--- src/rtl/riscv_ldst_tag_check_pkg.sv ---
// Shared constants and types for the load/store DIFT tag-check unit.
package riscv_ldst_tag_check_pkg;

   // TCR bit indices that enable the individual load/store checks
   localparam int unsigned LOADSTORE_CHECK_S  = 0;
   localparam int unsigned LOADSTORE_CHECK_SA = 1;
   localparam int unsigned LOADSTORE_CHECK_D  = 2;

   // Bit positions inside the 3-bit cause vector {D, SA, S}
   localparam int unsigned TCHK_CAUSE_S  = 0;
   localparam int unsigned TCHK_CAUSE_SA = 1;
   localparam int unsigned TCHK_CAUSE_D  = 2;
   localparam int unsigned TCHK_CAUSE_W  = 3;

   localparam int unsigned TCHK_PC_W = 32;

   typedef struct packed {
      logic [TCHK_PC_W-1:0]    pc;
      logic [TCHK_CAUSE_W-1:0] cause;
      logic                    is_store;
   } tag_viol_entry_t;

   typedef enum logic {
      TCHK_IDLE = 1'b0,
      TCHK_TRAP = 1'b1
   } tchk_state_e;

endpackage

--- src/rtl/riscv_tag_viol_fifo.sv ---
// Violation log FIFO; a push into a full FIFO only succeeds alongside a pop.
module riscv_tag_viol_fifo
   import riscv_ldst_tag_check_pkg::*;
#(
   parameter int unsigned DEPTH = 4
) (
   input  logic            clk,
   input  logic            rst_n,
   input  logic            push_i,
   input  logic            pop_i,
   input  tag_viol_entry_t data_i,
   output tag_viol_entry_t data_o,
   output logic            empty_o,
   output logic            full_o
);

   localparam int unsigned AW = (DEPTH > 1) ? $clog2(DEPTH) : 1;
   localparam int unsigned CW = AW + 1;

   tag_viol_entry_t r_mem [DEPTH];
   logic [AW-1:0]   r_wr_ptr;
   logic [AW-1:0]   r_rd_ptr;
   logic [CW-1:0]   r_count;

   logic w_empty;
   logic w_full;
   logic w_pop;
   logic w_push;

   assign w_empty = (r_count == '0);
   assign w_full  = (r_count == CW'(DEPTH));
   assign w_pop   = pop_i & ~w_empty;
   assign w_push  = push_i & (~w_full | w_pop);

   // Entry storage; no reset needed, the head is masked while empty
   always_ff @(posedge clk) begin
      if (w_push) begin
         r_mem[r_wr_ptr] <= data_i;
      end
   end

   // Pointers wrap naturally because DEPTH is a power of two
   always_ff @(posedge clk or negedge rst_n) begin
      if (!rst_n) begin
         r_wr_ptr <= '0;
         r_rd_ptr <= '0;
         r_count  <= '0;
      end else begin
         if (w_push) r_wr_ptr <= r_wr_ptr + AW'(1);
         if (w_pop)  r_rd_ptr <= r_rd_ptr + AW'(1);
         case ({w_push, w_pop})
            2'b10:   r_count <= r_count + CW'(1);
            2'b01:   r_count <= r_count - CW'(1);
            default: r_count <= r_count;
         endcase
      end
   end

   assign data_o  = w_empty ? '0 : r_mem[r_rd_ptr];
   assign empty_o = w_empty;
   assign full_o  = w_full;

endmodule

--- src/rtl/riscv_ldst_tag_check.sv ---
// DIFT tag check for committed loads/stores: trap FSM, violation log and counter.
module riscv_ldst_tag_check
   import riscv_ldst_tag_check_pkg::*;
#(
   parameter int unsigned TAG_WIDTH = 1,
   parameter int unsigned LOG_DEPTH = 4,
   parameter int unsigned CNT_WIDTH = 16
) (
   input  logic                    clk,
   input  logic                    rst_n,
   input  logic                    valid_i,
   input  logic                    is_store_i,
   input  logic [TAG_WIDTH-1:0]    src_tag_i,
   input  logic [TAG_WIDTH-1:0]    addr_tag_i,
   input  logic [TAG_WIDTH-1:0]    dest_tag_i,
   input  logic [TCHK_PC_W-1:0]    pc_i,
   input  logic [31:0]             tcr_i,
   input  logic [TAG_WIDTH-1:0]    tag_mask_i,
   input  logic                    log_only_i,
   input  logic                    exc_ack_i,
   input  logic                    cnt_clr_i,
   input  logic                    log_pop_i,
   output logic                    stall_o,
   output logic                    exc_req_o,
   output logic [TCHK_CAUSE_W-1:0] exc_cause_o,
   output logic                    log_valid_o,
   output logic [TCHK_PC_W-1:0]    log_pc_o,
   output logic [TCHK_CAUSE_W-1:0] log_cause_o,
   output logic                    log_is_store_o,
   output logic                    log_full_o,
   output logic                    log_overflow_o,
   output logic [CNT_WIDTH-1:0]    viol_cnt_o
);

   tchk_state_e               r_state;
   logic                      r_exc_req;
   logic [TCHK_CAUSE_W-1:0]   r_exc_cause;
   logic [CNT_WIDTH-1:0]      r_cnt;
   logic                      r_ovf;

   logic                      w_stall;
   logic                      w_accept;
   logic [TCHK_CAUSE_W-1:0]   w_cause;
   logic                      w_viol;
   logic                      w_log_empty;
   logic                      w_log_full;
   logic                      w_drop;
   tag_viol_entry_t           w_push_entry;
   tag_viol_entry_t           w_head;
   logic                      w_unused_tcr;

   // Only the three check-enable bits of the TCR matter here
   assign w_unused_tcr = ^tcr_i;

   assign w_stall  = (r_state == TCHK_TRAP);
   assign w_accept = valid_i & ~w_stall;

   // Per-operand hit: check enabled and any masked tag bit set
   always_comb begin
      w_cause                = '0;
      w_cause[TCHK_CAUSE_S]  = tcr_i[LOADSTORE_CHECK_S]  & (|(src_tag_i  & tag_mask_i));
      w_cause[TCHK_CAUSE_SA] = tcr_i[LOADSTORE_CHECK_SA] & (|(addr_tag_i & tag_mask_i));
      w_cause[TCHK_CAUSE_D]  = tcr_i[LOADSTORE_CHECK_D]  & (|(dest_tag_i & tag_mask_i));
   end

   assign w_viol = w_accept & (|w_cause);
   // A violation is lost only when the log is full and nothing leaves it this cycle
   assign w_drop = w_viol & w_log_full & ~log_pop_i;

   assign w_push_entry = '{pc: pc_i, cause: w_cause, is_store: is_store_i};

   riscv_tag_viol_fifo #(
      .DEPTH (LOG_DEPTH)
   ) u_log (
      .clk     (clk),
      .rst_n   (rst_n),
      .push_i  (w_viol),
      .pop_i   (log_pop_i),
      .data_i  (w_push_entry),
      .data_o  (w_head),
      .empty_o (w_log_empty),
      .full_o  (w_log_full)
   );

   // Trap FSM: enter on a trapping violation, leave only on controller ack
   always_ff @(posedge clk or negedge rst_n) begin
      if (!rst_n) begin
         r_state     <= TCHK_IDLE;
         r_exc_req   <= 1'b0;
         r_exc_cause <= '0;
      end else begin
         case (r_state)
            TCHK_IDLE: begin
               if (w_viol && !log_only_i) begin
                  r_state     <= TCHK_TRAP;
                  r_exc_req   <= 1'b1;
                  r_exc_cause <= w_cause;
               end
            end
            TCHK_TRAP: begin
               if (exc_ack_i) begin
                  r_state   <= TCHK_IDLE;
                  r_exc_req <= 1'b0;
               end
            end
            default: begin
               r_state   <= TCHK_IDLE;
               r_exc_req <= 1'b0;
            end
         endcase
      end
   end

   // Saturating violation counter and sticky overflow; clear has priority
   always_ff @(posedge clk or negedge rst_n) begin
      if (!rst_n) begin
         r_cnt <= '0;
         r_ovf <= 1'b0;
      end else if (cnt_clr_i) begin
         r_cnt <= '0;
         r_ovf <= 1'b0;
      end else begin
         if (w_viol && (r_cnt != '1)) r_cnt <= r_cnt + CNT_WIDTH'(1);
         if (w_drop)                  r_ovf <= 1'b1;
      end
   end

   assign stall_o        = w_stall;
   assign exc_req_o      = r_exc_req;
   assign exc_cause_o    = r_exc_cause;
   assign log_valid_o    = ~w_log_empty;
   assign log_full_o     = w_log_full;
   assign log_pc_o       = w_head.pc;
   assign log_cause_o    = w_head.cause;
   assign log_is_store_o = w_head.is_store;
   assign log_overflow_o = r_ovf;
   assign viol_cnt_o     = r_cnt;

endmodule

--- config.mk ---
export PLATFORM = ihp-sg13g2
export DESIGN_NAME = riscv_ldst_tag_check
export DESIGN_NICKNAME = d
export VERILOG_FILES = /design/src/rtl/riscv_ldst_tag_check_pkg.sv /design/src/rtl/riscv_tag_viol_fifo.sv /design/src/rtl/riscv_ldst_tag_check.sv
export SDC_FILE = /design/constraint.sdc
export NUM_CORES = 1
export LEC_CHECK = 0
export ABC_AREA = 1
export BUFFER_PORTS_ARGS = -buffer_cell sg13g2_buf_1
export CAP_MARGIN = 20
export CELL_PAD_IN_SITES_DETAIL_PLACEMENT = 1
export CELL_PAD_IN_SITES_GLOBAL_PLACEMENT = 2
export CORE_MARGIN = 22
export CORE_UTILIZATION = 30
export CTS_BUF_LIST = sg13g2_buf_16
export DETAILED_ROUTE_END_ITERATION = 8
export PLACE_DENSITY = 0.72
export REMOVE_ABC_BUFFERS = 1
export SKIP_LAST_GASP = 1
export SLEW_MARGIN = 20
export SYNTH_ARGS = -nofsm -noshare
export SYNTH_HDL_FRONTEND = slang
export SYNTH_SLANG_ARGS = --single-unit
--- constraint.sdc ---
create_clock -name clk -period 2.2 [get_ports clk]
set_input_delay 0.44 -clock clk [delete_from_list [all_inputs] [get_ports clk]]
set_output_delay 0.44 -clock clk [all_outputs]
set_load 0.005 [all_outputs]
==> results of run 1 <==
-- power breakdown --
part,switching (mW),internal [mW]
sequential,0.430,6.11
clock,1.25,3.24
combinational,1.79,1.29
total,3.47,10.6
-- cells in the mapped netlist --
cell type / instances
a22oi_1: 3
nand4_1: 3
buf_4: 1
nand2_2: 23
inv_1: 102
xnor2_1: 6
nor3_2: 3
nand2_1: 93
dfrbpq_1: 173
nand3_1: 54
nor3_1: 14
buf_1: 66
buf_8: 1
nor2_1: 102
nor4_1: 1
o21ai_1: 113
a21oi_1: 152
tiehi: 1
nor2b_1: 3
nand2b_1: 67
-- cells by family (layout without fill, tap and decap cells) --
family	Yosys count	in the layout	synth area share
flip-flops	173	173	0.5617
buffers and inverters	170	388	0.07107
XOR/XNOR	6	6	0.005772
AO/OA/AOI/OAI	268	268	0.1615
other	1	144	0.0004810
AND/OR/NAND/NOR	363	363	0.1995
-- final cells by class --
cell class | count | area, um^2 | share of cell area
Sequential cell | 173 | 8475 | 0.4324
Inverter | 102 | 555.2 | 0.02833
Tie cell | 144 | 1045 | 0.05332
Multi-Input combinational cell | 637 | 5534 | 0.2823
Clock inverter | 13 | 70.76 | 0.003610
Timing Repair Buffer | 224 | 1698 | 0.08664
Clock buffer | 49 | 2223 | 0.1134
-- worst max-delay path: cells and delay by family, from the launching register on --
| family | cells | cell delay, ns |
|---|---|---|
| DFF | 1 | 0.26 |
| AOI/OAI and AO/OA | 3 | 0.25 |
| buffers and inverters | 4 | 0.74 |
-- flip-flops by register name (all words and copies together), names as in the netlist, 2 cells and up --
name / count
u_log.r_mem: 144
viol_cnt_o: 16
exc_cause_o: 3
u_log.r_count: 3
u_log.r_rd_ptr: 2
u_log.r_wr_ptr: 2
-- stage by stage --
step,area [um^2],setup TNS [ns],std cells
global placement,17290,0,1277
global route,19600,-0.04394,1342
CTS,19580,0,1339
floorplan,15610,-61.98,1056
finish,19600,0,1342
detailed placement,17290,0,1277
-- routing by layer --
| metal | wire length [um] | vias to the layer above | share of wire |
|---|---|---|---|
| Metal5 | 0 | - | 0 |
| Metal4 | 49 | 0 | 0.0015 |
| Metal3 | 14820 | 16 | 0.47 |
| Metal2 | 16950 | 3184 | 0.53 |
| Metal1 | - | 3902 | - |
-- worst paths after layout --
| path | startpoint | end | slack [ns] | cells past startpoint |
|---|---|---|---|---|
| min in group asynchronous | rst_n | log_overflow_o$_DFFE_PN0P_ | 0.38 | 1 |
| setup / recovery | u_log.r_rd_ptr[0]$_DFFE_PN0P_ | log_pc_o[5] | 0.22 | 7 |
| hold / removal | u_log.r_mem[0][20]$_DFFE_PP_ | u_log.r_mem[0][20]$_DFFE_PP_ | 0.28 | 2 |
| max in group asynchronous | rst_n | u_log.r_wr_ptr[1]$_DFFE_PN0P_ | 1.30 | 3 |
| hold reg to reg | u_log.r_mem[0][20]$_DFFE_PP_ | u_log.r_mem[0][20]$_DFFE_PP_ | 0.28 | 2 |
| setup reg to reg | viol_cnt_o[0]$_DFFE_PN0P_ | viol_cnt_o[6]$_DFFE_PN0P_ | 0.29 | 12 |
==> impl_metrics.yaml, run 1 <==
cts:
  cts_root_buf: "buf_16"
  clkSinkCount: 173
  cts_resized: 0
  postCtsSetupBuffers: 0
  tritoncts: "done"
  cts_hold_buffers: 0
  clkLatencyLatePin_ns: 0.30
  htree_levels: 5
  clockBufferDepth: 3
  cts_made_buffers: 49
  cts.reportedPaths.clkPinSlew_ns: 0.02
placed_design:
  gp_congestion: 0.5354
  dpl.hpwl_um: 24210
  port_buffers: 106
  pre_cts_slack_ns: 0.2327
worst_hold_path:
  worstHoldPathType: "reg2reg"
detailed_routing:
  drc: 0
  wire_per_inst_um: 23.71
  antenna_left: 0
  drt-total-wl_um: 31820
  drt_iter0_markers: 191
  vias_per_cell: 5.292
  vias: 7102
  dr.pass1.iters: 4
pwr:
  power_density_nw_per_um2: 719.8
  ir_drop_v: 0.01004
  leakage_nw: 1894
  power_mw: 14.11
setup_path:
  critical_path.cell_chain: "inv_1 -> buf_1 -> buf_1 -> a21oi_1 -> o21ai_1 -> a21oi_1 -> buf_1"
  crit_top_cell: "buf_1"
  crit_path_top_delay_cell: "dfrbpq_1"
  path_class: "reg2out"
  end_kind: "output pin"
  worstPathMaxFanout: 8
  critPathArrivalTime_ns: 1.54
  required_ns: 1.76
  startpoint_type: "flop"
  max_stage_delay_ns: 0.26
timing:
  hold_viol: 0
  relSlewSlack: 0.8970
  drv_fanout: 1
  drv_slew: 0
  max_freq_mhz: 504.1
  final-setup-viol-count: 0
  layout_setup_ws_ns: 0.2162
  period_share: 0.9017
  worst_pin_slew_ns: 0.2582
  hold_ws_ns: 0.2837
  clock_skew_ns: 0.01742
  min_period_ns: 1.984
global_route:
  gr-total-overflow: 0
  grt_pass1_vias: 7856
  grt_max_degree: 17
  globalRouteTotalUtil: 0.05934
  metal2_usage: 0.1415
  antenna_found_initial: 0
  top_usage_layer: "Metal2"
  grt_use_metal4: 0
  grt_pass1_wl_um: 50770
  use_metal3: 0.09998
floorplan:
  ios: 136
  die_height_um: 268.3
  coreArea_um2: 49990
  die-area_um2: 71970
  rows: 59
  taps: 0
  fp.dieW_um: 268.3
  initial_utilization: 0.3018
logic_synthesis:
  synthTopCellsByArea: "dfrbpq_1 56%, a21oi_1 9.1%, o21ai_1 6.8%"
  synth_top_area_share: 0.5617
  synth_cell_types: 20
  yosys.area.top_type: "dfrbpq_1"
  synthesis.area_um2: 15090
  syn_avg_cell_area_um2: 15.38
  ys_warn_count: 1
  ys_seq_area_frac: 0.5617
  synth-seq-cells: 173
  synth_cells: 981
run_status:
  status: "finished with violations"
  violations: "fanout limit"
layout:
  diodes: 0
  syn_to_final_growth_pct: 29.91
  num-fill-cells: 3567
  final_cell_mix: "208 x buf_1, 173 x dfrbpq_1, 152 x a21oi_1"
  layout_commonest_cell: "buf_1"
  nNetsFinal: 1407
  post-route-util: 0.3921
  drive_above_1_share: 0.06781
job:
  maxCapViolCount: 0
No activity file was read; power rests on OpenSTA's default activity.
==> run 2: changes to the inputs <==
--- a/config.mk
+++ b/config.mk
@@ -11,10 +11,10 @@
 export CELL_PAD_IN_SITES_DETAIL_PLACEMENT = 1
 export CELL_PAD_IN_SITES_GLOBAL_PLACEMENT = 2
 export CORE_MARGIN = 22
-export CORE_UTILIZATION = 30
+export CORE_UTILIZATION = 25
 export CTS_BUF_LIST = sg13g2_buf_16
 export DETAILED_ROUTE_END_ITERATION = 8
-export PLACE_DENSITY = 0.72
+export PLACE_DENSITY = 0.63
 export REMOVE_ABC_BUFFERS = 1
 export SKIP_LAST_GASP = 1
 export SLEW_MARGIN = 20
==> run 2 against run 1 <==
Compared with the run above:
- the run still ends with fanout limit unresolved
- global-route usage decreased by 0.75 points
- register-to-register slack improved by 0.06 ns
- total power shrank 0.16%
- combinational power is essentially flat
- via count decreased by 2.0%
- first-iteration DRC count is 21% lower
- final cell count barely moved
- worst hold slack got worse by 0.0019 ns
- largest power group unchanged
- highest routed layer unchanged
- wire length up 1.4%
==> impl_metrics.yaml, run 2 (same netlist as run 1, synthesis figures left out) <==
run_status:
  status: "finished with violations"
  violations: "fanout limit"
timing:
  drv_slew: 0
  drv_fanout: 1
  hold_viol: 0
  period_share: 0.8716
  rsz0062_at_grt: "no"
  min_period_ns: 1.917
  final-setup-viol-count: 0
  relSlewSlack: 0.8869
  tns_ns: 0
  worst_pin_slew_ns: 0.2836
  clock_skew_ns: 0.005790
  hold_ws_ns: 0.2819
  max_freq_mhz: 521.5
setup_path:
  startpoint_type: "flop"
  end_kind: "output pin"
  reg2reg_from: "viol_cnt_o[0]$_DFFE_PN0P_"
  worstPathMaxFanout: 8
  crit_top_cell: "buf_1"
  crit_path_top_delay_cell: "dfrbpq_1"
  path_class: "reg2out"
  required_ns: 1.76
  critical_path.cell_chain: "buf_1 -> buf_1 -> buf_1 -> nand2b_1 -> nand3_1 -> a21oi_1 -> buf_1"
  max_stage_delay_ns: 0.27
  startpoint: "u_log.r_rd_ptr[0]$_DFFE_PN0P_"
  critPathArrivalTime_ns: 1.48
detailed_routing:
  dr.pass1.iters: 4
  drc: 0
  wire_per_inst_um: 24.03
  antenna_left: 0
  drt_iter0_markers: 150
  drt-total-wl_um: 32270
  vias_per_cell: 5.180
  vias: 6957
floorplan:
  die-area_um2: 83910
  rows: 64
  fp.dieW_um: 289.7
  die_height_um: 289.7
  initial_utilization: 0.2543
  ios: 136
  coreArea_um2: 59340
  taps: 0
pwr:
  p_sw_frac: 0.2440
  power_mw: 14.09
  share_seq_of_total_power: 0.464
  clkPwrFrac: 0.319
  ir_drop_v: 0.01420
  comb_power_share: 0.218
  internal_power_mw: 10.65
  power_density_nw_per_um2: 717.2
  p_switching_mw: 3.436
  leakage_nw: 2476
cts:
  cts_hold_buffers: 0
  cts_made_buffers: 49
  clkLatencyLatePin_ns: 0.29
  tritoncts: "done"
  htree_levels: 5
  cts.reportedPaths.clkPinSlew_ns: 0.02
  clockBufferDepth: 3
  clkSinkCount: 173
  postCtsSetupBuffers: 0
  cts_root_buf: "buf_16"
  cts_resized: 0
layout:
  final_cells: 1343
  syn_to_final_growth_pct: 30.16
  drive_above_1_share: 0.06925
  regMostFlops: "u_log.r_mem"
  diodes: 0
  layout_commonest_cell: "buf_1"
  post-route-util: 0.3310
  largest_reg_flops: 144
  nNetsFinal: 1408
  final_cell_mix: "207 x buf_1, 173 x dfrbpq_1, 152 x a21oi_1"
job:
  maxCapViolCount: 0
worst_hold_path:
  worstHoldPathType: "reg2reg"
  hp-start: "u_log.r_mem[0][18]$_DFFE_PP_"
placed_design:
  port_buffers: 106
  dp_cells: 1281
  dpl.hpwl_um: 25090
  gp_congestion: 0.5337
global_route:
  gr-total-overflow: 0
  grt_max_degree: 17
  grt_pass1_vias: 7913
  antenna_found_initial: 0
  grt_pass1_wl_um: 50850
  globalRouteTotalUtil: 0.05187
-- run 2: cell count changes in the layout (fill, tap and decap cells not counted), sizes merged --
cell / previous run / this run
buf: 273 / 274
-- run 2: layout make-up --
cell class	count	area [um^2]
Inverter	102	555.2
Multi-Input combinational cell	637	5534
Timing Repair Buffer	225	1736
Sequential cell	173	8475
Tie cell	144	1045
Clock buffer	49	2223
Fill cell	4302	39700
Clock inverter	13	70.76
-- run 2: metal layers --
metal,routed length [um],vias up,global-route usage,part of all wire
Metal2,16500,3045,0.1178,0.51
Metal3,15660,18,0.09194,0.49
Metal5,0,-,0,0
Metal1,-,3894,-,-
Metal4,101,0,0,0.0031
-- run 2: final timing paths --
kind                                           endpoint  slack (ns)  cells after the start
max                                         log_pc_o[8]        0.28                      7
min                        u_log.r_mem[0][18]$_DFFE_PP_        0.28                      2
max reg2reg                   viol_cnt_o[6]$_DFFE_PN0P_        0.35                     11
min reg2reg                u_log.r_mem[0][18]$_DFFE_PP_        0.28                      2
max in group asynchronous     viol_cnt_o[6]$_DFFE_PN0P_        1.30                      3
min in group asynchronous         exc_req_o$_DFFE_PN0P_        0.43                      1
-- run 2: metrics by stage --
stage / area [um^2] / setup slack [ns]
2_1_floorplan: 15610 / -0.5439
6_report: 19640 / 0.2825
3_3_place_gp: 17350 / 0.2829
3_5_place_dp: 17350 / 0.2321
4_1_cts: 19640 / 0.1611
5_1_grt: 19640 / 0.04205
-- run 2: power groups by stage --
stage                     clock, mW  sequential [mW]  combinational (mW)
after detailed placement          0             6.57                3.18
final                          4.49             6.53                3.07
after floorplan                   0             6.47                1.95
after global routing           4.72             6.64                3.61
after global placement            0             6.55                3.13
after CTS                      4.58             6.55                3.20
-- run 2: critical path, delay by kind of cell (launching register included) --
family                 cells  cell delay (ns)
buffers and inverters      4             0.70
DFF                        1             0.27
and+or+nand+nor            2             0.14
AOI/OAI and AO/OA          1             0.09
